Note: the PDK is modified. The flow below ran on IHP SG13G2 with a modified .lib file, in which the cells' delays, pin capacitances and power were randomly rescaled. The results are therefore not those of the original IHP SG13G2. The other PDK files (.lef, .gds, wire RC) are unchanged.

`src/rtl/uart_bus_master_pkg.sv`:
```
// Shared types and protocol constants for the UART-driven bus initiator.
package uart_bus_master_pkg;

    typedef enum logic [2:0] {
        ST_IDLE,
        ST_ADDR,
        ST_DATA,
        ST_BUS,
        ST_RESP
    } state_t;

    localparam logic [7:0] CMD_WRITE = 8'h57;
    localparam logic [7:0] CMD_READ  = 8'h52;
    localparam logic [7:0] RSP_ACK   = 8'h4B;
    localparam logic [7:0] RSP_ERR   = 8'h3F;

    localparam int unsigned TMO_W = 32;

    function automatic logic is_cmd(input logic [7:0] b);
        return (b == CMD_WRITE) || (b == CMD_READ);
    endfunction

endpackage

```
`src/rtl/uart_bus_master_word_serializer.sv`:
```
// Sends a loaded word as 1 or 4 bytes, LSB first, over a valid/ready byte handshake.
module word_serializer (
    input  logic        i_clk,
    input  logic        i_reset,
    input  logic        i_load,
    input  logic        i_len4,
    input  logic [31:0] i_word,
    output logic [7:0]  o_tx_data,
    output logic        o_tx_valid,
    input  logic        i_tx_ready,
    output logic        o_done
);

    logic [23:0] r_rest;
    logic [1:0]  r_left;
    logic        w_accept;

    assign w_accept = o_tx_valid && i_tx_ready;
    // done pulses in the acceptance cycle so the parser can take a new byte right after
    assign o_done   = w_accept && (r_left == 2'd0);

    always_ff @(posedge i_clk) begin
        if (i_reset) begin
            o_tx_valid <= 1'b0;
            o_tx_data  <= 8'h00;
            r_rest     <= 24'h0;
            r_left     <= 2'd0;
        end else if (i_load) begin
            o_tx_valid <= 1'b1;
            o_tx_data  <= i_word[7:0];
            r_rest     <= i_word[31:8];
            r_left     <= i_len4 ? 2'd3 : 2'd0;
        end else if (w_accept) begin
            if (r_left == 2'd0) begin
                o_tx_valid <= 1'b0;
            end else begin
                o_tx_data <= r_rest[7:0];
                r_rest    <= {8'h00, r_rest[23:8]};
                r_left    <= r_left - 2'd1;
            end
        end
    end

endmodule

```
`src/rtl/uart_bus_master.sv`:
```
// Byte-stream command parser that issues single-word bus reads/writes and
// returns an ack or the read data as bytes.
module uart_bus_master
    import uart_bus_master_pkg::*;
#(
    parameter int unsigned C_TIMEOUT = 1000000
) (
    input  logic        i_clk,
    input  logic        i_reset,
    input  logic [7:0]  i_rx_data,
    input  logic        i_rx_valid,
    output logic [7:0]  o_tx_data,
    output logic        o_tx_valid,
    input  logic        i_tx_ready,
    output logic [31:0] o_mem_addr,
    output logic [31:0] o_mem_wdata,
    output logic [3:0]  o_mem_wstrb,
    output logic        o_mem_valid,
    input  logic        i_mem_ready,
    input  logic [31:0] i_mem_rdata
);

    state_t           r_state;
    logic [1:0]       r_cnt;
    logic             r_is_write;
    logic [TMO_W-1:0] r_tmo;

    logic             w_tmo_hit;
    logic             w_ser_load;
    logic             w_ser_len4;
    logic [31:0]      w_ser_word;
    logic             w_ser_done;

    // r_tmo holds the idle cycles still allowed before the current command is abandoned
    assign w_tmo_hit = (C_TIMEOUT != 0) && (r_tmo == '0);

    always_comb begin
        w_ser_load = 1'b0;
        w_ser_len4 = 1'b0;
        w_ser_word = {24'h0, RSP_ERR};
        case (r_state)
            ST_IDLE: begin
                if (i_rx_valid && !is_cmd(i_rx_data)) begin
                    w_ser_load = 1'b1;
                end
            end
            ST_BUS: begin
                if (i_mem_ready) begin
                    w_ser_load = 1'b1;
                    if (r_is_write) begin
                        w_ser_word = {24'h0, RSP_ACK};
                    end else begin
                        w_ser_word = i_mem_rdata;
                        w_ser_len4 = 1'b1;
                    end
                end
            end
            default: ;
        endcase
    end

    always_ff @(posedge i_clk) begin
        if (i_reset) begin
            r_state     <= ST_IDLE;
            r_cnt       <= 2'd0;
            r_is_write  <= 1'b0;
            r_tmo       <= '0;
            o_mem_addr  <= 32'h0;
            o_mem_wdata <= 32'h0;
            o_mem_wstrb <= 4'h0;
            o_mem_valid <= 1'b0;
        end else begin
            case (r_state)
                ST_IDLE: begin
                    if (i_rx_valid) begin
                        if (is_cmd(i_rx_data)) begin
                            r_state    <= ST_ADDR;
                            r_is_write <= (i_rx_data == CMD_WRITE);
                            r_cnt      <= 2'd0;
                            r_tmo      <= TMO_W'(C_TIMEOUT);
                        end else begin
                            r_state <= ST_RESP;
                        end
                    end
                end
                ST_ADDR, ST_DATA: begin
                    if (i_rx_valid) begin
                        r_tmo <= TMO_W'(C_TIMEOUT);
                        r_cnt <= r_cnt + 2'd1;
                        if (r_state == ST_ADDR) begin
                            o_mem_addr[{r_cnt, 3'b000} +: 8] <= i_rx_data;
                        end else begin
                            o_mem_wdata[{r_cnt, 3'b000} +: 8] <= i_rx_data;
                        end
                        if (r_cnt == 2'd3) begin
                            if (r_state == ST_ADDR && r_is_write) begin
                                r_state <= ST_DATA;
                            end else begin
                                r_state     <= ST_BUS;
                                o_mem_valid <= 1'b1;
                                o_mem_wstrb <= r_is_write ? 4'hF : 4'h0;
                            end
                        end
                    end else if (w_tmo_hit) begin
                        r_state <= ST_IDLE;
                    end else if (r_tmo != '0) begin
                        r_tmo <= r_tmo - 1'b1;
                    end
                end
                ST_BUS: begin
                    if (i_mem_ready) begin
                        o_mem_valid <= 1'b0;
                        o_mem_wstrb <= 4'h0;
                        r_state     <= ST_RESP;
                    end
                end
                ST_RESP: begin
                    if (w_ser_done) begin
                        r_state <= ST_IDLE;
                    end
                end
                default: r_state <= ST_IDLE;
            endcase
        end
    end

    word_serializer u_ser (
        .i_clk      (i_clk),
        .i_reset    (i_reset),
        .i_load     (w_ser_load),
        .i_len4     (w_ser_len4),
        .i_word     (w_ser_word),
        .o_tx_data  (o_tx_data),
        .o_tx_valid (o_tx_valid),
        .i_tx_ready (i_tx_ready),
        .o_done     (w_ser_done)
    );

endmodule

```
`config.mk`:
```
export PLATFORM = ihp-sg13g2
export DESIGN_NAME = uart_bus_master
export DESIGN_NICKNAME = d
export VERILOG_FILES = /design/src/rtl/uart_bus_master_pkg.sv /design/src/rtl/uart_bus_master_word_serializer.sv /design/src/rtl/uart_bus_master.sv
export SDC_FILE = /design/constraint.sdc
export NUM_CORES = 1
export LEC_CHECK = 0
export BUFFER_PORTS_ARGS = -buffer_cell sg13g2_buf_2
export CELL_PAD_IN_SITES_DETAIL_PLACEMENT = 1
export CELL_PAD_IN_SITES_GLOBAL_PLACEMENT = 2
export CORE_UTILIZATION = 40
export DETAILED_ROUTE_END_ITERATION = 12
export GPL_TIMING_DRIVEN = 0
export LIB_FILES = /design/modified/sg13g2_stdcell_typ_1p20V_25C.lib
export PLACE_DENSITY_LB_ADDON = 0.15
export SLEW_MARGIN = 15
export SYNTH_ARGS = -nofsm -noshare
export SYNTH_HDL_FRONTEND = slang
export SYNTH_SLANG_ARGS = --single-unit
```
`constraint.sdc`:
```
create_clock -name i_clk -period 2.88 [get_ports i_clk]
set_input_delay 0.288 -clock i_clk [delete_from_list [all_inputs] [get_ports i_clk]]
set_output_delay 0.288 -clock i_clk [all_outputs]
set_load 0.01 [all_outputs]
```
`ihp-sg13g2_excerpts/config.mk`:
```
# From ihp-sg13g2/config.mk (excerpt)
# The design's config.mk overrides what is set with ?=.
export DONT_USE_CELLS += \
sg13g2_lgcp_1 \
sg13g2_sighold \
sg13g2_slgcp_1 \
sg13g2_dfrbp_2
export MIN_ROUTING_LAYER    ?= Metal2
export MAX_ROUTING_LAYER    ?= Metal5
```
`ihp-sg13g2_excerpts/tech.lef`:
```
# From ihp-sg13g2/lef/sg13g2_tech.lef (excerpt)
LAYER Metal2
  TYPE ROUTING ;
  DIRECTION VERTICAL ;
  PITCH 0.48 ;
  WIDTH 0.20 ;
END Metal2
LAYER Metal3
  TYPE ROUTING ;
  DIRECTION HORIZONTAL ;
  PITCH 0.42 ;
  WIDTH 0.20 ;
END Metal3
LAYER Metal4
  TYPE ROUTING ;
  DIRECTION VERTICAL ;
  PITCH 0.48 ;
  WIDTH 0.20 ;
END Metal4
LAYER Metal5
  TYPE ROUTING ;
  DIRECTION HORIZONTAL ;
  PITCH 0.42 ;
  WIDTH 0.20 ;
END Metal5
# From ihp-sg13g2/lef/sg13g2_stdcell.lef (excerpt)
SITE CoreSite
  CLASS CORE ;
  SIZE 0.48 BY 3.78 ;
END CoreSite
```
`ihp-sg13g2_excerpts/setRC.tcl`:
```
# From ihp-sg13g2/setRC.tcl (excerpt)
# kohm/um and pF/um, for estimates until the routed wires are extracted.
set_layer_rc -layer Metal2 -resistance 2.53519E-03 -capacitance 1.69121E-04
set_layer_rc -layer Metal3 -resistance 1.54329E-03 -capacitance 1.82832E-04
set_layer_rc -layer Metal4 -resistance 6.31424E-04 -capacitance 1.66454E-04
set_layer_rc -layer Metal5 -resistance 6.84051E-04 -capacitance 8.57431E-05
set_wire_rc -signal -resistance 2.07259E-03 -capacitance 1.73072E-04
set_wire_rc -clock -resistance 2.48603E-03 -capacitance 1.44812E-04
```
`ihp-sg13g2_excerpts/modified/cells.lib`:
```
/* modified .lib (not the original values) */
/* Excerpt of the modified library that the flow read. Cells: for some kinds of gate, the type with
   the most instances after synthesis (run 1). It also covers part of the worst setup path after
   layout (run 1). Delay tables are given for some arcs of that path, cut to the rows and columns
   near its slews and loads. Further tables are examples, with their first few index points only.
   Other cells, attributes and tables are omitted. */
/* /design/modified/sg13g2_stdcell_typ_1p20V_25C.lib (modified) */
library (sg13g2_stdcell_typ_1p20V_25C) {
  delay_model : table_lookup;
  capacitive_load_unit (1,pf);
  leakage_power_unit : "1pW";
  time_unit : "1ns";
  voltage_unit : "1V";
  input_threshold_pct_fall : 50;
  input_threshold_pct_rise : 50;
  nom_voltage : 1.2;
  output_threshold_pct_fall : 50;
  output_threshold_pct_rise : 50;
  slew_lower_threshold_pct_fall : 20;
  slew_lower_threshold_pct_rise : 20;
  slew_upper_threshold_pct_fall : 80;
  slew_upper_threshold_pct_rise : 80;
  power_lut_template (POWER_7x7ds1) {
    variable_1 : input_transition_time;
    variable_2 : total_output_net_capacitance;
  }
  lu_table_template (TIMING_DELAY_7x7ds1) {
    variable_1 : input_net_transition;
    variable_2 : total_output_net_capacitance;
  }
  power_lut_template (passive_POWER_7x1ds1) {
    variable_1 : input_transition_time;
  }
  cell (sg13g2_a21oi_1) {
    area : 9.072;
    cell_leakage_power : 124.78;
    pin (Y) {
      direction : "output";
      function : "!((A1*A2)+B1)";
      timing () {
        related_pin : "A1";
        timing_sense : negative_unate;
        timing_type : combinational;
        cell_rise (TIMING_DELAY_7x7ds1) {
          index_1 ("0.0186, 0.0966, 0.174");
          index_2 ("0.001, 0.0234, 0.039");
          values ( \
            "0.0347135, 0.13224, 0.198865", \
            "0.0537594, 0.15626, 0.223198", \
            "0.0641851, 0.176454, 0.244244" \
          );
        }
      }
      internal_power () {
        related_pin : "B1";
        rise_power (POWER_7x7ds1) {
          index_1 ("0.0186, 0.0966");
          index_2 ("0.001, 0.0234, 0.039");
          values ( \
            "0.00306464, 0.00367611, 0.0036197", \
            "0.00298341, 0.00333601, 0.00340165" \
          );
        }
      }
    }
    pin (A1) {
      direction : "input";
      capacitance : 0.00364684;
    }
    pin (A2) {
      direction : "input";
      capacitance : 0.00368988;
    }
    pin (B1) {
      direction : "input";
      capacitance : 0.00348273;
    }
  }
  cell (sg13g2_and2_1) {
    area : 9.072;
    cell_leakage_power : 140.362;
    pin (X) {
      direction : "output";
      function : "(A*B)";
      timing () {
        related_pin : "A";
        timing_sense : positive_unate;
        timing_type : combinational;
        cell_rise (TIMING_DELAY_7x7ds1) {
          index_1 ("0.0186, 0.0966, 0.174");
          index_2 ("0.001, 0.0234");
          values ( \
            "0.0583418, 0.118872", \
            "0.0866687, 0.148056", \
            "0.105258, 0.167372" \
          );
        }
      }
    }
    pin (A) {
      direction : "input";
      capacitance : 0.00233916;
    }
    pin (B) {
      direction : "input";
      capacitance : 0.00233323;
    }
  }
  cell (sg13g2_buf_1) {
    area : 7.2576;
    cell_leakage_power : 220.634;
    pin (X) {
      direction : "output";
      function : "A";
      timing () {
        related_pin : "A";
        timing_sense : positive_unate;
        timing_type : combinational;
        cell_rise (TIMING_DELAY_7x7ds1) {
          index_1 ("0.0186, 0.0966");
          index_2 ("0.039, 0.0648, 0.108");
          values ( \
            "0.184314, 0.26775, 0.407124", \
            "0.223735, 0.30704, 0.446628" \
          );
        }
      }
    }
    pin (A) {
      direction : "input";
      capacitance : 0.00199178;
    }
  }
  cell (sg13g2_buf_2) {
    area : 9.072;
    pin (X) {
      direction : "output";
      function : "A";
      timing () {
        related_pin : "A";
        timing_sense : positive_unate;
        timing_type : combinational;
        cell_rise (TIMING_DELAY_7x7ds1) {
          index_1 ("0.0186, 0.0966, 0.174, 0.3294, 0.6408");
          index_2 ("0.001, 0.0468, 0.078");
          values ( \
            "0.0650392, 0.146394, 0.197162", \
            "0.10847, 0.191079, 0.24179", \
            "0.13657, 0.220898, 0.271687", \
            "0.177239, 0.266472, 0.316434", \
            "0.233087, 0.333789, 0.383227" \
          );
        }
      }
    }
    pin (A) {
      direction : "input";
      capacitance : 0.00230495;
    }
  }
  cell (sg13g2_buf_4) {
    area : 14.5152;
    pin (X) {
      direction : "output";
      function : "A";
      timing () {
        related_pin : "A";
        timing_sense : positive_unate;
        timing_type : combinational;
        cell_rise (TIMING_DELAY_7x7ds1) {
          index_1 ("0.0966, 0.174, 0.3294");
          index_2 ("0.001, 0.0936");
          values ( \
            "0.130572, 0.219651", \
            "0.1648, 0.256747", \
            "0.215779, 0.313951" \
          );
        }
      }
    }
    pin (A) {
      direction : "input";
      capacitance : 0.00325789;
    }
  }
  cell (sg13g2_dfrbpq_1) {
    area : 48.9888;
    cell_leakage_power : 837.246;
    pin (Q) {
      direction : "output";
      function : "IQ";
      timing () {
        related_pin : "CLK";
        timing_sense : non_unate;
        timing_type : rising_edge;
        cell_rise (TIMING_DELAY_7x7ds1) {
          index_1 ("0.0186, 0.0966");
          index_2 ("0.001, 0.0234, 0.039");
          values ( \
            "0.109418, 0.155089, 0.18541", \
            "0.135718, 0.181791, 0.212194" \
          );
        }
      }
    }
    pin (CLK) {
      direction : "input";
      capacitance : 0.00279738;
      internal_power () {
        rise_power (passive_POWER_7x1ds1) {
          index_1 ("0.0186, 0.0966, 0.174");
          values ( \
            "0.0118201, 0.0114067, 0.011435" \
          );
        }
      }
    }
    pin (D) {
      direction : "input";
      capacitance : 0.00143382;
    }
    pin (RESET_B) {
      direction : "input";
      capacitance : 0.00513753;
    }
    ff (IQ,IQN) {
      clear : "RESET_B'";
      clocked_on : "CLK";
      next_state : "D";
    }
  }
  cell (sg13g2_inv_1) {
    area : 5.4432;
    cell_leakage_power : 80.0141;
    pin (Y) {
      direction : "output";
      function : "!(A)";
      timing () {
        related_pin : "A";
        timing_sense : negative_unate;
        timing_type : combinational;
        cell_rise (TIMING_DELAY_7x7ds1) {
          index_1 ("0.0186, 0.0966, 0.174");
          index_2 ("0.001, 0.0234, 0.039");
          values ( \
            "0.0211816, 0.0874438, 0.131981", \
            "0.0410284, 0.1312, 0.177512", \
            "0.0509431, 0.165861, 0.217574" \
          );
        }
      }
    }
    pin (A) {
      direction : "input";
      capacitance : 0.00286745;
    }
  }
  cell (sg13g2_mux2_1) {
    area : 18.144;
    cell_leakage_power : 522.239;
    pin (X) {
      direction : "output";
      function : "(!S*A0)+(S*A1)";
      timing () {
        related_pin : "A0";
        timing_sense : positive_unate;
        timing_type : combinational;
        cell_rise (TIMING_DELAY_7x7ds1) {
          index_1 ("0.0186, 0.0966, 0.174");
          index_2 ("0.001, 0.0234");
          values ( \
            "0.0863164, 0.163473", \
            "0.125117, 0.202637", \
            "0.151521, 0.230016" \
          );
        }
      }
    }
    pin (A0) {
      direction : "input";
      capacitance : 0.00289177;
    }
    pin (A1) {
      direction : "input";
      capacitance : 0.00299999;
    }
    pin (S) {
      direction : "input";
      capacitance : 0.00525232;
    }
  }
  cell (sg13g2_nand2_1) {
    area : 7.2576;
    cell_leakage_power : 168.178;
    pin (Y) {
      direction : "output";
      function : "!(A*B)";
      timing () {
        related_pin : "A";
        timing_sense : negative_unate;
        timing_type : combinational;
        cell_rise (TIMING_DELAY_7x7ds1) {
          index_1 ("0.0186, 0.0966");
          index_2 ("0.001, 0.0234, 0.039");
          values ( \
            "0.0170385, 0.0651452, 0.097572", \
            "0.0327792, 0.0971347, 0.130718" \
          );
        }
      }
      internal_power () {
        related_pin : "B";
        rise_power (POWER_7x7ds1) {
          index_1 ("0.0186, 0.0966, 0.174");
          index_2 ("0.001, 0.0234, 0.039");
          values ( \
            "0.00306904, 0.00330117, 0.00326234", \
            "0.00282902, 0.00308699, 0.00309517", \
            "0.00301206, 0.00298997, 0.00304835" \
          );
        }
      }
    }
    pin (A) {
      direction : "input";
      capacitance : 0.0024819;
    }
    pin (B) {
      direction : "input";
      capacitance : 0.00256118;
    }
  }
  cell (sg13g2_nor2_1) {
    area : 7.2576;
    cell_leakage_power : 155.896;
    pin (Y) {
      direction : "output";
      function : "!(A+B)";
    }
    pin (A) {
      direction : "input";
      capacitance : 0.00343597;
    }
    pin (B) {
      direction : "input";
      capacitance : 0.00329854;
    }
  }
  cell (sg13g2_nor3_1) {
    area : 9.072;
    pin (Y) {
      direction : "output";
      function : "!(A+B+C)";
      timing () {
        related_pin : "B";
        timing_sense : negative_unate;
        timing_type : combinational;
        cell_rise (TIMING_DELAY_7x7ds1) {
          index_1 ("0.0186, 0.0966, 0.174");
          index_2 ("0.001, 0.0234, 0.039");
          values ( \
            "0.05207, 0.19722, 0.297058", \
            "0.0704325, 0.218193, 0.318299", \
            "0.0820688, 0.237347, 0.337513" \
          );
        }
      }
    }
    pin (A) {
      direction : "input";
      capacitance : 0.00340241;
    }
    pin (B) {
      direction : "input";
      capacitance : 0.00341515;
    }
    pin (C) {
      direction : "input";
      capacitance : 0.0032756;
    }
  }
  cell (sg13g2_o21ai_1) {
    area : 9.072;
    cell_leakage_power : 191.226;
    pin (Y) {
      direction : "output";
      function : "!((A1+A2)*B1)";
      timing () {
        related_pin : "A1";
        timing_sense : negative_unate;
        timing_type : combinational;
        cell_rise (TIMING_DELAY_7x7ds1) {
          index_1 ("0.0186, 0.0966");
          index_2 ("0.001, 0.0234");
          values ( \
            "0.0675099, 0.225863", \
            "0.0963018, 0.258592" \
          );
        }
      }
    }
    pin (A1) {
      direction : "input";
      capacitance : 0.00387728;
    }
    pin (A2) {
      direction : "input";
      capacitance : 0.00384169;
    }
    pin (B1) {
      direction : "input";
      capacitance : 0.00369107;
    }
  }
  cell (sg13g2_or3_1) {
    area : 12.7008;
    cell_leakage_power : 120.704;
    pin (X) {
      direction : "output";
      function : "(A+B+C)";
    }
    pin (A) {
      direction : "input";
      capacitance : 0.00230886;
    }
    pin (B) {
      direction : "input";
      capacitance : 0.00224959;
    }
    pin (C) {
      direction : "input";
      capacitance : 0.00213874;
    }
  }
  cell (sg13g2_or4_1) {
    area : 14.5152;
    pin (X) {
      direction : "output";
      function : "(A+B+C+D)";
      timing () {
        related_pin : "D";
        timing_sense : positive_unate;
        timing_type : combinational;
        cell_fall (TIMING_DELAY_7x7ds1) {
          index_1 ("0.0186, 0.0966, 0.174, 0.3294");
          index_2 ("0.001, 0.0234");
          values ( \
            "0.0985019, 0.159207", \
            "0.116603, 0.177556", \
            "0.133384, 0.194616", \
            "0.160137, 0.22247" \
          );
        }
      }
    }
    pin (A) {
      direction : "input";
      capacitance : 0.00230319;
    }
    pin (B) {
      direction : "input";
      capacitance : 0.00222246;
    }
    pin (C) {
      direction : "input";
      capacitance : 0.00219331;
    }
    pin (D) {
      direction : "input";
      capacitance : 0.00212024;
    }
  }
  cell (sg13g2_tiehi) {
    area : 7.2576;
    cell_leakage_power : 94.0671;
    pin (L_HI) {
      direction : "output";
      function : "1";
    }
  }
  cell (sg13g2_xor2_1) {
    area : 14.5152;
    cell_leakage_power : 216.236;
    pin (X) {
      direction : "output";
      function : "(A^B)";
      timing () {
        related_pin : "A";
        timing_sense : non_unate;
        timing_type : combinational;
        cell_fall (TIMING_DELAY_7x7ds1) {
          index_1 ("0.0966, 0.174, 0.3294");
          index_2 ("0.001, 0.0234, 0.039");
          values ( \
            "0.0857663, 0.206342, 0.281821", \
            "0.108024, 0.244143, 0.322704", \
            "0.138995, 0.306545, 0.394199" \
          );
        }
      }
    }
    pin (A) {
      direction : "input";
      capacitance : 0.00649216;
    }
    pin (B) {
      direction : "input";
      capacitance : 0.00580324;
    }
  }
}
```
Results with the modified .lib:
; ---- After elaboration in Yosys (flattened, before gate mapping)
; Index checks and enable logic that the tools add are counted.
[totals]
register_bits = 142
latchBits = 0
ramBits = 0
rom_bits = 0
wordCells = 116
memories = 0
[classes]
add_sub_neg = 4
multipliers = 0
div = 0
n_lt_le_gt_ge = 0
eq_ne = 19
shift = 2
mux = 54
bitwise_logic = 1
reduce_logical = 24
[op_table]
columns = cell, count
row1 = 32-bit 2-to-1 mux, 8
row2 = 24-bit 2-to-1 mux, 3
row3 = 32-bit bitwise mux, 2
row4 = 32-bit one-hot mux with 2 select lines, 1
row5 = 32-bit logical NOT, 1
row6 = 32-bit nonzero test, 1
row7 = "8-bit by 7-bit variable shift with 32-bit output, first input constant", 1
row8 = 8-bit by 7-bit variable part select with 32-bit output, 1
row9 = "32-bit by 1-bit subtractor with 32-bit output, second input constant", 1
row10 = 8-bit 2-to-1 mux, 3
row11 = 3-bit 2-to-1 mux, 7
row12 = 4-bit 2-to-1 mux, 5
row13 = "8-bit by 7-bit equality test with 1-bit output, second input constant", 2
row14 = 5-bit AND reduction, 3
row15 = 2-bit 2-to-1 mux, 7
row16 = 1-bit 2-to-1 mux, 13
row17 = "2-bit inequality test, second input constant", 6
row18 = "3-bit inequality test, second input constant", 4
row19 = 3-bit one-hot mux with 4 select lines, 1
row20 = 3-bit AND reduction, 3
row21 = 4-bit one-hot mux with 2 select lines, 1
row22 = 2-bit nonzero test, 4
row23 = 5-bit negator with 7-bit output, 1
row24 = "3-bit by 2-bit equality test with 1-bit output, second input constant", 2
row25 = other kinds (17), 23

; ---- Logic depth before layout (Yosys ltp)
; Gate-level depths: netlist (run 1).
[logic_depth]
ltp_word = 8
mapped_depth = 11
ltp_nobuf = 6

; ---- Hierarchy
; From an unflattened synthesis (run 1), not the netlist that was laid out.
[hier_totals]
hier_cells = 942
hier_area_um2 = 14739.8
[by_module_without_submodules]
columns = mod, instances, cells_per_inst, area_each_um2
row1 = uart_bus_master, 1, 712, 10891.5
row2 = word_serializer, 1, 230, 3848.3

; ---- Worst setup path after synthesis (run 1)
; Ideal clock, no wire load.
[synth_path]
kind = input to register
startpoint = input i_rx_data[2]
endpoint = register u_ser.r_rest[20]
setup_time_ps = 84
arrival_time_ps = 1170
required_ps = 2796
setup_slack_ps = 1627
path_stages = 9
path_buffers = 3
path_cell_list = buf_2 -> xor2_1 -> or4_1 -> a21oi_1 -> and2_1 -> buf_4 -> buf_2 -> a22oi_1 -> nor2_1
[synth_between]
elab_chain_len = 8
word_cells_on_any_way = 11
cone_classes = 3 x eq/ne / 3 x mux / 5 x reduce/logical
[synth_rtl]
columns = element, line_no
row1 = from (decl), uart_bus_master.sv:10  ; input logic [7:0] i_rx_data,
row2 = 8-bit by 7-bit equality test with 1-bit output, uart_bus_master_pkg.sv:20  ; return (b == CMD_WRITE) || (b == CMD_READ);
row3 = 1-bit logical OR *, uart_bus_master_pkg.sv:20
row4 = 1-bit logical NOT *, uart_bus_master.sv:43  ; if (i_rx_valid && !is_cmd(i_rx_data)) begin
row5 = 1-bit logical AND *, uart_bus_master.sv:43
row6 = 1-bit 2-to-1 mux *, uart_bus_master.sv:43
row7 = 1-bit one-hot mux with 2 select lines *, uart_bus_master.sv:41  ; case (r_state)
row8 = 2-bit by 1-bit inequality test with 1-bit output (no line) / 2-bit nonzero test (equally long branches), --
row9 = 2-bit AND reduction (no line), --
row10 = to (signal assigned), uart_bus_master_word_serializer.sv:31  ; r_rest <= i_word[31:8];
row11 = to (signal assigned), uart_bus_master_word_serializer.sv:38  ; r_rest <= {8'h00, r_rest[23:8]};
row12 = to (decl), uart_bus_master_word_serializer.sv:14  ; logic [23:0] r_rest;
; Every way passes the cells marked *; elsewhere a longest branch is shown, timed or not.
; A chain may end at the register's enable or synchronous reset.

; ---- Final worst setup path (run 1)
[layout_path]
startpoint = input i_rx_data[2]
endpoint = register u_ser.o_tx_data[7]
[layout_between]
elab_chain_len = 8
word_cells_on_any_way = 11
cone_classes = 3 x eq/ne / 3 x mux / 5 x reduce/logical
[layout_rtl]
columns = element, line_no
row1 = 8-bit by 7-bit equality test with 1-bit output, uart_bus_master_pkg.sv:20
row2 = 1-bit logical OR *, uart_bus_master_pkg.sv:20
row3 = 1-bit logical NOT *, uart_bus_master.sv:43
row4 = 1-bit logical AND *, uart_bus_master.sv:43
row5 = 1-bit 2-to-1 mux *, uart_bus_master.sv:43
row6 = 1-bit one-hot mux with 2 select lines *, uart_bus_master.sv:41
row7 = 2-bit by 1-bit inequality test with 1-bit output (no line) / 2-bit nonzero test (equally long branches), --
row8 = 2-bit AND reduction (no line), --
row9 = to (signal assigned), uart_bus_master_word_serializer.sv:30  ; o_tx_data <= i_word[7:0];
row10 = to (signal assigned), uart_bus_master_word_serializer.sv:37  ; o_tx_data <= r_rest[7:0];
row11 = to (decl), uart_bus_master_word_serializer.sv:8  ; output logic [7:0] o_tx_data,
; Marked as above.

; ---- Use of the excerpt's cells after synthesis (run 1)
[synth_cell_usage]
columns = cell, count, area_um2
row1 = nand2_1, 140, 1016.1
row2 = dfrbpq_1, 139, 6809.4
row3 = a21oi_1, 95, 861.8
row4 = nor2_1, 63, 457.2
row5 = nor3_1, 46, 417.3
row6 = buf_1, 41, 297.6
row7 = o21ai_1, 37, 335.7
row8 = inv_1, 26, 141.5
row9 = buf_2, 18, 163.3
row10 = buf_4, 8, 116.1
row11 = and2_1, 7, 63.5
row12 = xor2_1, 3, 43.5
row13 = or3_1, 3, 38.1
row14 = mux2_1, 2, 36.3
row15 = or4_1, 1, 14.5
row16 = tiehi, 1, 7.3
row17 = other types (19), 177, 1945.4
row18 = total, 807, 12764.6

; ---- Slew, load and delay along the final worst setup path (run 1)
; Extracted parasitics: loads include the wires, and delays are computed at the effective capacitance, not at the whole load.
[layout_launch]
kind = input to register
port_arrival_ns = 0.2880
[layout_path_arcs]
columns = cell, pins, edges, wire_delay_in_ns, in_slew_ns, load_cap_pF, arc_delay_ns
row1 = buf_2, A -> X, rise -> rise, 0.0000, 0.0001, 0.0215, 0.0908
row2 = buf_1, A -> X, rise -> rise, 0.0001, 0.0615, 0.0680, 0.2971
row3 = xor2_1, A -> X, rise -> fall, 0.0046, 0.3257, 0.0142, 0.2365
row4 = or4_1, D -> X, fall -> fall, 0.0001, 0.1584, 0.0196, 0.1806
row5 = a21oi_1, A1 -> Y, fall -> rise, 0.0001, 0.0694, 0.0141, 0.1061
row6 = buf_4, A -> X, rise -> rise, 0.0002, 0.1041, 0.0147, 0.1470
row7 = buf_1, A -> X, rise -> rise, 0.0002, 0.0405, 0.0550, 0.2467
row8 = buf_2, A -> X, rise -> rise, 0.0008, 0.2648, 0.0154, 0.1876
row9 = buf_1, A -> X, rise -> rise, 0.0001, 0.0582, 0.0487, 0.2352
row10 = a22oi_1, B2 -> Y, rise -> fall, 0.0008, 0.2354, 0.0054, 0.0819
row11 = nor3_1, B -> Y, fall -> rise, 0.0000, 0.0711, 0.0066, 0.1011
[layout_path_end]
arrival_time_ns = 2.2059
required_ns = 3.2002
setup_slack_ns = 0.9944

Results with the modified .lib:
==> results.py, run 1 <==
metrics = {
    "worst_setup_path": {
        "crit_slowest_cell": "buf_1",
        "worstPathMaxFanout": 8,
        "r2r-start": "r_state[2]",
        "timing.rr.end": "u_ser.o_tx_data[7]",
        "arrival_ns": 2.21,
        "slowest_delay_ns": 0.30,
        "worst_r2r_path_depth": 11,
        "reg2reg_slack_ns": 1.04,
        "critPathRequiredTime_ns": 3.20,
        "path_common_cell": "buf_1",
        "start_kind": "input port",
        "worstSetupPathType": "in2reg",
        "cp_cell_sequence": "buf_2, buf_1, xor2_1, or4_1, a21oi_1, buf_4, buf_1, buf_2, buf_1, a22oi_1, nor3_1",
        "critPathCaptureType": "register",
    },
    "synthesis": {
        "yosys.cell_types.count": 35,
        "synth_compound_area_share_pct": 14.7,
        "syn-instance-count": 807,
        "synth_comb_area_leader": "simple AND/OR/NAND/NOR gates",
        "synthMuxAreaShare_pct": 0.284,
        "synthXorXnorAreaFrac_pct": 0.569,
        "avgSynthCellArea_um2": 15.8,
        "yosys_warnings": 1,
        "synth-simple-area-share_pct": 24.5,
        "synthesis.area_um2": 12800,
        "ys_seq_area_share_pct": 53.3,
        "ys_ff_latch": 139,
    },
    "pwr": {
        "p_leak_nw": 1440,
        "p_int_mw": 5.41,
        "power.density_nw_per_um2": 375,
        "pwr-share-clk_pct": 50.6,
        "p_switching_uw": 856,
        "pwr-share-seq_pct": 45.4,
        "power_frac_comb_pct": 4.0,
        "switching_share_pct": 13.7,
        "peakVddDrop_v": 0.00581,
    },
    "die": {
        "n_tap_cell": 0,
        "rows": 46,
        "start_util_pct": 41.2,
        "die-area_um2": 45600,
        "die-height_um": 214,
        "core_um2": 31000,
        "die_x_um": 214,
        "ios": 123,
    },
    "drt": {
        "wl_metal3_um": 13400,
        "drt_iter0_markers": 316,
        "ant_nets": 0,
        "wl_metal2_um": 17300,
        "first_pass_iters": 4,
        "wire_per_inst_um": 26.9,
        "routed_wl_um": 31500,
        "routed_via_density": 5.58,
        "post-route-drc-count": 0,
        "vias": 6520,
        "metal4WireLength_um": 772,
    },
    "timing": {
        "setup_tns_ns": 0,
        "fmax_mhz": 530,
        "drv_fanout": 1,
        "finalHoldViolations": 0,
        "slew_violations": 0,
        "setup_slack_ns": 0.994,
        "fin_hold_ws_ns": 0.0317,
        "rsz0062_at_grt": "no",
        "fin_crit_sh_pct": 65.5,
        "setup_viol_count_final": 0,
        "finalCriticalPeriod_ns": 1.89,
        "slew_headroom_pct": 86.8,
        "worst_pin_slew_ns": 0.330,
        "skew_ns": 0.00986,
    },
    "placed_design": {
        "port_buffers": 113,
        "place.gp.congestion": 0.522,
        "pre_cts_slack_ns": 0.543,
        "place_hpwl_um": 23700,
    },
    "clock_tree": {
        "cts_root_buf": "buf_8",
        "clock-sinks": 139,
        "cts_resized": 0,
        "clk_latency_ns": 0.42,
        "cts_tree": "built",
        "cts_max_level": 5,
        "post-cts-setup-buffers": 0,
        "numCtsBuffers": 49,
        "cts.clk_slew.worst_paths_ns": 0.03,
        "cts_buffer_depth": 3,
        "cts_hold_buffers": 0,
    },
    "layout": {
        "synthToLayoutAreaGrowth_pct": 31.0,
        "nets": 1204,
        "fillers": 2159,
        "final_common_cell": "nand2_1",
        "drive_gt1_share_pct": 17.5,
        "final_cell_mix": "140 x nand2_1, 139 x dfrbpq_1, 139 x tiehi",
        "num_antenna_cells": 0,
    },
    "grt": {
        "use_metal2_pct": 23.5,
        "grt_max_degree": 17,
        "grt_usage_pct": 9.29,
        "antenna_found_initial": 0,
        "grt_overflow_total": 0,
        "grt_use_metal3_pct": 14.4,
        "grt_pass1_wl_um": 48500,
        "use_metal4_pct": 0.281,
        "top_usage_layer": "Metal2",
        "grt_pass1_vias": 6932,
    },
    "hold_path": {
        "min_from": "i_mem_rdata[31]",
        "hold_class": "in2reg",
        "hold_depth": 3,
        "min_to": "u_ser.r_rest[23]",
    },
    "run_status": {
        "outcome": "finished, violations left",
        "violations": "max-fanout violations",
    },
    "job": {
        "maxCapViolCount": 0,
    },
}
==> power groups by stage <==
stage,registers (mW),clock network (mW),logic (mW)
detailed placement,2.87,0,0.249
global placement,2.87,0,0.229
finish,2.85,3.17,0.252
floorplan,2.87,0,0.149
CTS,2.85,3.19,0.251
global route,2.85,3.30,0.280
==> cell type report <==
type / instances / area [um2] / share of cell area, %
clock buffers: 49 / 1500 / 9.00
plain buffers: 72 / 695 / 4.16
inverters: 26 / 142 / 0.846
flip-flops and latches: 139 / 6810 / 40.7
multi-input cells: 569 / 5110 / 30.6
clock inverters: 11 / 59.9 / 0.358
repair buffers: 163 / 1390 / 8.30
tie cells: 139 / 1010 / 6.03
==> cells by family after synthesis <==
logic type             after synthesis
other                                1
flip-flops                         139
AO/OA/AOI/OAI                      190
XOR/XNOR                             5
AND/OR/NAND/NOR                    372
multiplexers                         2
buffers and inverters               98
==> synth_stat cells <==
library cell / instances / area (um2)
nand2_1: 140 / 1020
dfrbpq_1: 139 / 6810
a21oi_1: 95 / 862
nor2_1: 63 / 457
nand2b_1: 59 / 535
nor3_1: 46 / 417
buf_1: 41 / 298
a22oi_1: 39 / 423
o21ai_1: 37 / 336
inv_1: 26 / 142
buf_2: 18 / 163
nand3_1: 12 / 109
nor2b_1: 12 / 109
a21o_1: 10 / 127
nor4_1: 9 / 98.0
a221oi_1: 8 / 116
buf_4: 8 / 116
and2_1: 7 / 63.5
buf_8: 5 / 118
nor3_2: 4 / 65.3
and3_1: 3 / 38.1
nand4_1: 3 / 32.7
or2_1: 3 / 27.2
or3_1: 3 / 38.1
xor2_1: 3 / 43.5
mux2_1: 2 / 36.3
nand2_2: 2 / 21.8
nor4_2: 2 / 43.5
xnor2_1: 2 / 29.0
a21oi_2: 1 / 14.5
nand2b_2: 1 / 14.5
nand3b_1: 1 / 12.7
nor2_2: 1 / 10.9
or4_1: 1 / 14.5
tiehi: 1 / 7.26
==> state kept, by name (all words and copies together) (netlist names), 2 cells and up <==
name and cells:
r_state 3, u_ser.r_rest 24, o_mem_addr 32, r_cnt 2, u_ser.o_tx_data 8, r_tmo 32, u_ser.r_left 2, o_mem_wdata 32
==> worst max-delay path by stage <==
stage | cells after the start | startpoint | to
finish | 11 | i_rx_data[2] | u_ser.o_tx_data[7]
global route | 11 | i_rx_data[2] | u_ser.r_rest[1]
CTS | 11 | i_rx_data[2] | u_ser.o_tx_data[7]
detailed placement | 11 | i_rx_data[2] | u_ser.o_tx_data[7]
global placement | 9 | i_rx_data[2] | u_ser.r_rest[22]
floorplan | 9 | i_rx_data[2] | u_ser.r_rest[20]
==> per-layer routing <==
layer	vias up	part of all wire, %
Metal5	-	0
Metal1	3422	-
Metal2	2984	55
Metal3	114	43
Metal4	0	2.5
==> through the flow <==
step | power [mW] | cell area (um2) | util (%) | instances
after floorplan | 3.02 | 13800 | - | 945
after global placement | 3.10 | 14800 | 47.8 | 1058
after detailed placement | 3.12 | 15200 | 48.9 | 1108
after CTS | 6.29 | 16700 | 54.0 | 1168
after global routing | 6.42 | 16700 | 54.0 | 1168
final | 6.27 | 16700 | 54.0 | 1168
==> worst max-delay path, delay by kind of cell <==
kind                      cells  cell delay [ns]
AOI/OAI and AO/OA             2             0.19
xor gates and xnor gates      1             0.24
buffers and inverters         6             1.22
and+or+nand+nor               2             0.28
(Power assumes the default switching activity.)
==> run 2: changes to the inputs <==
--- a/config.mk
+++ b/config.mk
@@ -8,7 +8,7 @@
 export BUFFER_PORTS_ARGS = -buffer_cell sg13g2_buf_2
 export CELL_PAD_IN_SITES_DETAIL_PLACEMENT = 1
 export CELL_PAD_IN_SITES_GLOBAL_PLACEMENT = 2
-export CORE_UTILIZATION = 40
+export CORE_UTILIZATION = 34
 export DETAILED_ROUTE_END_ITERATION = 12
 export GPL_TIMING_DRIVEN = 0
 export LIB_FILES = /design/modified/sg13g2_stdcell_typ_1p20V_25C.lib
==> constraint.sdc (replaced) <==
create_clock -name i_clk -period 1.5 [get_ports i_clk]
set_input_delay 0.15 -clock i_clk [delete_from_list [all_inputs] [get_ports i_clk]]
set_output_delay 0.15 -clock i_clk [all_outputs]
set_load 0.01 [all_outputs]
Results with the modified .lib:
==> results.py, run 2 (synthesis results as in run 1) <==
metrics = {
    "run_status": {
        "outcome": "finished, violations left",
        "violations": "max-fanout violations",
    },
    "layout": {
        "top_regs": "o_mem_addr (32), o_mem_wdata (32), r_tmo (32)",
        "final_common_cell": "nand2_1",
        "final_cell_mix": "140 x nand2_1, 139 x dfrbpq_1, 139 x tiehi",
        "fin_util_pct": 48.0,
        "instances_no_fill": 1212,
        "drive_gt1_share_pct": 18.5,
        "nets": 1248,
        "design_area_um2": 17600,
        "synthToLayoutAreaGrowth_pct": 37.6,
        "num_antenna_cells": 0,
    },
    "pwr": {
        "p_leak_nw": 1950,
        "power.density_nw_per_um2": 692,
        "p_switching_mw": 1.66,
        "pwr-share-seq_pct": 45.0,
        "peakVddDrop_v": 0.0164,
        "power_frac_comb_pct": 5.0,
        "p_int_mw": 10.5,
        "pwr-share-clk_pct": 50.1,
        "switching_share_pct": 13.6,
    },
    "die": {
        "die_x_um": 229,
        "n_tap_cell": 0,
        "die-area_um2": 52300,
        "core_um2": 36600,
        "ios": 123,
        "die-height_um": 229,
        "rows": 50,
        "start_util_pct": 34.9,
    },
    "worst_setup_path": {
        "arrival_ns": 1.73,
        "worstPathMaxFanout": 8,
        "critPathCaptureType": "register",
        "worstSetupPathType": "reg2reg",
        "critPathRequiredTime_ns": 1.83,
        "start_kind": "register",
    },
    "grt": {
        "antenna_found_initial": 0,
        "grt_pass1_wl_um": 50000,
        "grt_usage_pct": 8.41,
        "grt_pass1_vias": 7143,
        "grt_max_degree": 17,
        "grt_overflow_total": 0,
    },
    "timing": {
        "slew_headroom_pct": 86.5,
        "skew_ns": 0.00974,
        "worst_pin_slew_ns": 0.338,
        "setup_slack_ns": 0.100,
        "fin_hold_ws_ns": 0.0243,
        "fin_crit_sh_pct": 93.3,
        "finalHoldViolations": 0,
        "setup_viol_count_final": 0,
        "slew_violations": 0,
        "fmax_mhz": 715,
        "finalCriticalPeriod_ns": 1.40,
        "drv_fanout": 1,
    },
    "clock_tree": {
        "numCtsBuffers": 49,
        "clk_latency_ns": 0.42,
        "clock-sinks": 139,
        "cts_buffer_depth": 3,
        "cts_tree": "built",
        "cts_max_level": 5,
        "cts_root_buf": "buf_8",
        "cts.clk_slew.worst_paths_ns": 0.03,
    },
    "placed_design": {
        "port_buffers": 113,
        "place.gp.congestion": 0.493,
        "dp.cells": 1108,
        "place_hpwl_um": 24900,
        "placed_cell_area_um2": 15200,
        "pre_cts_slack_ns": -0.729,
    },
    "drt": {
        "routed_via_density": 5.38,
        "wire_per_inst_um": 27.2,
        "first_pass_iters": 4,
        "drt_iter0_markers": 261,
        "vias": 6524,
        "ant_nets": 0,
        "post-route-drc-count": 0,
        "routed_wl_um": 33000,
    },
    "hold_path": {
        "hold_class": "in2reg",
    },
    "job": {
        "maxCapViolCount": 0,
    },
}
run 2: power by group through the flow:
| stage | Clock, mW | Sequential, mW | Combinational [mW] |
|---|---|---|---|
| 2_1_floorplan | 0 | 5.52 | 0.286 |
| 3_3_place_gp | 0 | 5.52 | 0.448 |
| 3_5_place_dp | 0 | 5.52 | 0.487 |
| 4_1_cts | 6.16 | 5.47 | 0.596 |
| 5_1_grt | 6.36 | 5.47 | 0.666 |
| 6_report | 6.09 | 5.47 | 0.607 |
run 2: repair_timing:
action | 4_1_cts | 5_1_grt
hold endpoints to repair | 42 | 0
setup buffers | 2 | 4
setup endpoints to repair | 54 | 66
hold buffers | 40 | 0
resized for setup | 19 | 16
pin swaps | 2 | 2
run 2: routing by layer:
layer | vias up | wire [um] | global-route usage, %
Metal2 | 2974 | 18400 | 21.1
Metal3 | 46 | 14300 | 13.2
Metal4 | 0 | 373 | 0.0584
Metal1 | 3504 | - | -
Metal5 | - | 0 | 0
run 2: worst max-delay path, cell delays in order (launching register included):
cell	delay, ns
dfrbpq_1	0.15
nor4_2	0.12
nand3_1	0.11
buf_8	0.12
nor4_1	0.11
buf_4	0.14
buf_4	0.14
nor2_2	0.07
buf_8	0.10
buf_4	0.11
a21oi_1	0.07
o21ai_1	0.06
run 2: worst paths after layout:
check	slack, ns	from	depth (start not counted)	end
max	0.10	r_tmo[9]	11	r_tmo[28]
min	0.02	i_reset	3	r_tmo[22]
max reg2reg	0.10	r_tmo[9]	11	r_tmo[28]
min reg2reg	0.19	r_tmo[31]	2	r_tmo[31]
run 2: layout make-up:
| class | count | area, um2 |
|---|---|---|
| clock buffers | 49 | 1500 |
| tie cells | 139 | 1010 |
| inverters | 26 | 142 |
| repair buffers | 209 | 2190 |
| fillers | 2570 | 19000 |
| flip-flops and latches | 139 | 6810 |
| multi-input cells | 569 | 5150 |
| plain buffers | 70 | 704 |
| clock inverters | 11 | 59.9 |
run 2: metrics by stage:
step,setup TNS (ns),power [mW]
2_1_floorplan,0,5.80
3_3_place_gp,-0.235,5.96
3_5_place_dp,-29.77,6.01
4_1_cts,0,12.2
5_1_grt,-0.00498,12.5
6_report,0,12.2
==> run 3: changes to the inputs <==
--- a/config.mk
+++ b/config.mk
@@ -8,7 +8,7 @@
 export BUFFER_PORTS_ARGS = -buffer_cell sg13g2_buf_2
 export CELL_PAD_IN_SITES_DETAIL_PLACEMENT = 1
 export CELL_PAD_IN_SITES_GLOBAL_PLACEMENT = 2
-export CORE_UTILIZATION = 34
+export CORE_UTILIZATION = 38
 export DETAILED_ROUTE_END_ITERATION = 12
 export GPL_TIMING_DRIVEN = 0
 export LIB_FILES = /design/modified/sg13g2_stdcell_typ_1p20V_25C.lib
@@ -16,4 +16,5 @@
 export SLEW_MARGIN = 15
 export SYNTH_ARGS = -nofsm -noshare
 export SYNTH_HDL_FRONTEND = slang
+export SYNTH_HIERARCHICAL = 1
 export SYNTH_SLANG_ARGS = --single-unit
==> constraint.sdc (replaced) <==
create_clock -name i_clk -period 1.3 [get_ports i_clk]
set_input_delay 0.13 -clock i_clk [delete_from_list [all_inputs] [get_ports i_clk]]
set_output_delay 0.13 -clock i_clk [all_outputs]
set_load 0.01 [all_outputs]
Results with the modified .lib:
==> results.py, run 3 <==
metrics = {
    "run_status": {
        "outcome": "finished, violations left",
        "violations": "max-fanout violations",
    },
    "drt": {
        "wire_per_inst_um": 29.8,
        "metal4WireLength_um": 1200,
        "vias": 8149,
        "routed_wl_um": 42100,
        "post-route-drc-count": 0,
        "wl_metal2_um": 22800,
        "first_pass_iters": 4,
        "routed_via_density": 5.77,
        "ant_nets": 0,
        "wl_metal3_um": 18100,
        "drt_iter0_markers": 439,
    },
    "clock_tree": {
        "cts_tree": "built",
        "cts_root_buf": "buf_8",
        "cts_buffer_depth": 3,
        "numCtsBuffers": 49,
        "clock-sinks": 139,
        "cts_max_level": 5,
        "clk_latency_ns": 0.43,
        "cts.clk_slew.worst_paths_ns": 0.03,
    },
    "synthesis": {
        "synthTopCellsByArea": "dfrbpq_1 46%, a21oi_1 6.8%, nand2_1 5.7%, o21ai_1 4.4%, buf_8 3.8%",
        "synth_common_cells": "139 x dfrbpq_1, 115 x nand2_1, 110 x a21oi_1, 71 x o21ai_1, 55 x nor2_1",
        "ys_ff_latch": 139,
        "avgSynthCellArea_um2": 15.6,
        "yosys.cell_types.count": 38,
        "synth_ff_type": "dfrbpq_1",
        "yosysMostFrequentCell": "dfrbpq_1",
        "syn-instance-count": 942,
        "ys_seq_area_share_pct": 46.2,
        "synth_top_area_share_pct": 46.2,
        "yosys.area.top_type": "dfrbpq_1",
        "synthesis.area_um2": 14700,
        "yosys_warnings": 4,
    },
    "job": {
        "maxCapViolCount": 0,
    },
    "timing": {
        "fin_crit_sh_pct": 97.2,
        "skew_ns": 0.0181,
        "drv_fanout": 1,
        "slew_violations": 0,
        "rsz0062_at_grt": "yes",
        "slew_headroom_pct": 86.6,
        "fmax_mhz": 791,
        "finalCriticalPeriod_ns": 1.26,
        "setup_viol_count_final": 0,
        "finalHoldViolations": 0,
        "worst_pin_slew_ns": 0.337,
    },
    "pwr": {
        "p_leak_nw": 1830,
        "total_power_mw": 15.4,
        "peakVddDrop_v": 0.0273,
        "power.density_nw_per_um2": 745,
    },
    "worst_setup_path": {
        "worst_r2r_path_depth": 9,
        "worstPathMaxFanout": 6,
        "worstSetupPathType": "reg2reg",
        "timing.rr.end": "r_tmo[24]",
        "arrival_ns": 1.58,
        "start_kind": "register",
        "r2r-start": "r_state[0]",
        "critPathCaptureType": "register",
        "reg2reg_slack_ns": 0.04,
        "critPathRequiredTime_ns": 1.62,
    },
    "die": {
        "n_tap_cell": 0,
        "die-area_um2": 53800,
        "core_um2": 37800,
        "ios": 123,
        "die_x_um": 232,
        "start_util_pct": 38.9,
        "die-height_um": 232,
        "rows": 51,
    },
    "grt": {
        "grt_usage_pct": 10.3,
        "grt_pass1_vias": 8747,
        "top_usage_layer": "Metal2",
        "use_metal4_pct": 0.186,
        "grt_pass1_wl_um": 63600,
        "grt_max_degree": 17,
        "grt_use_metal3_pct": 15.7,
        "grt_overflow_total": 0,
        "antenna_found_initial": 0,
        "use_metal2_pct": 26.6,
    },
    "placed_design": {
        "place_hpwl_um": 30800,
        "port_buffers": 113,
        "place.gp.congestion": 0.504,
    },
    "layout": {
        "fin_util_pct": 54.5,
        "final_common_cell": "buf_2",
        "drive_gt1_share_pct": 23.6,
        "num_antenna_cells": 0,
        "fillers": 2536,
        "final_cell_mix": "144 x buf_2, 139 x tiehi, 128 x dfrbpq_1",
        "top_regs": "o_mem_addr (32), o_mem_wdata (32), r_tmo (32)",
        "synthToLayoutAreaGrowth_pct": 40.0,
        "nets": 1448,
    },
    "hold_path": {
        "hold_class": "in2reg",
        "min_to": "r_cnt[0]",
        "hold_depth": 4,
        "min_from": "i_rx_valid",
    },
}
## run 3: worst max-delay path, stage by stage, from the launching register on
cell and delay, ns:
dfrbpq_2 0.16, xor2_1 0.22, buf_2 0.16, nand2_2 0.06, buf_8 0.11, buf_16 0.08, nor4_2 0.11, buf_2 0.15
nor2_1 0.03, a221oi_1 0.09
## run 3: final cells by class
class,instances,area (um2),area share [%]
repair buffers,286,3170,15.4
multi-input cells,670,6520,31.6
flip-flops and latches,139,6830,33.1
clock inverters,11,59.9,0.290
plain buffers,90,1380,6.67
tie cells,139,1010,4.89
clock buffers,49,1500,7.29
inverters,28,163,0.791
## run 3: per-stage QoR
step / worst slack, ns / instance area [um2] / setup TNS (ns) / hold WS [ns] / cells
6_report: 0.0358 / 20600 / 0 / 0.0448 / 1412
5_1_grt: -0.0285 / 20600 / -0.145 / 0.0145 / 1412
4_1_cts: 0.000624 / 20200 / 0 / 0.0160 / 1392
3_5_place_dp: -0.694 / 17200 / -42.90 / 0.195 / 1259
3_3_place_gp: -0.139 / 16800 / -3.39 / 0.195 / 1192
2_1_floorplan: 0.175 / 15700 / 0 / 0.184 / 1079
## run 3: worst max-delay path by stage
stage	start	to	slack (ns)	cells past startpoint
after CTS	r_state[0]	u_ser/r_rest[13]	0.0006	13
after global placement	i_rx_data[0]	u_ser/o_tx_data[3]	-0.14	11
final	r_state[0]	r_tmo[24]	0.04	9
after floorplan	r_state[0]	u_ser/o_tx_data[5]	0.18	11
after global routing	r_tmo[24]	r_tmo[26]	-0.03	10
after detailed placement	i_rx_data[0]	u_ser/o_tx_data[3]	-0.69	13
## run 3: routing by layer
| layer | vias to the layer above | share of wire (%) |
|---|---|---|
| Metal1 | 4181 | - |
| Metal2 | 3827 | 54 |
| Metal3 | 138 | 43 |
| Metal4 | 3 | 2.8 |
| Metal5 | - | 0.050 |
## run 3: kinds of logic after synthesis
kind of cell,share of synthesized area (%)
muxes,1.23
buffers and inverters,10.6
other,0.0985
xor gates and xnor gates,0.295
and+or+nand+nor,27.9
AOI/OAI and AO/OA,13.7
DFF,46.2
## run 3: where the power goes
group          internal, mW  switching (mW)  total [mW]
Combinational          1.12           0.827        1.94
Sequential             6.32          0.0362        6.36
Clock                  5.47            1.61        7.07
Total                  12.9            2.47        15.4
## run 3: timing repair
action / CTS / global route
endpoints found under the setup margin: 115 / 102
setup buffers: 35 / 31
pin swaps: 11 / 24
hold buffers: 43 / 0
endpoints found under the hold margin: 43 / 0
gates resized for setup: 95 / 53
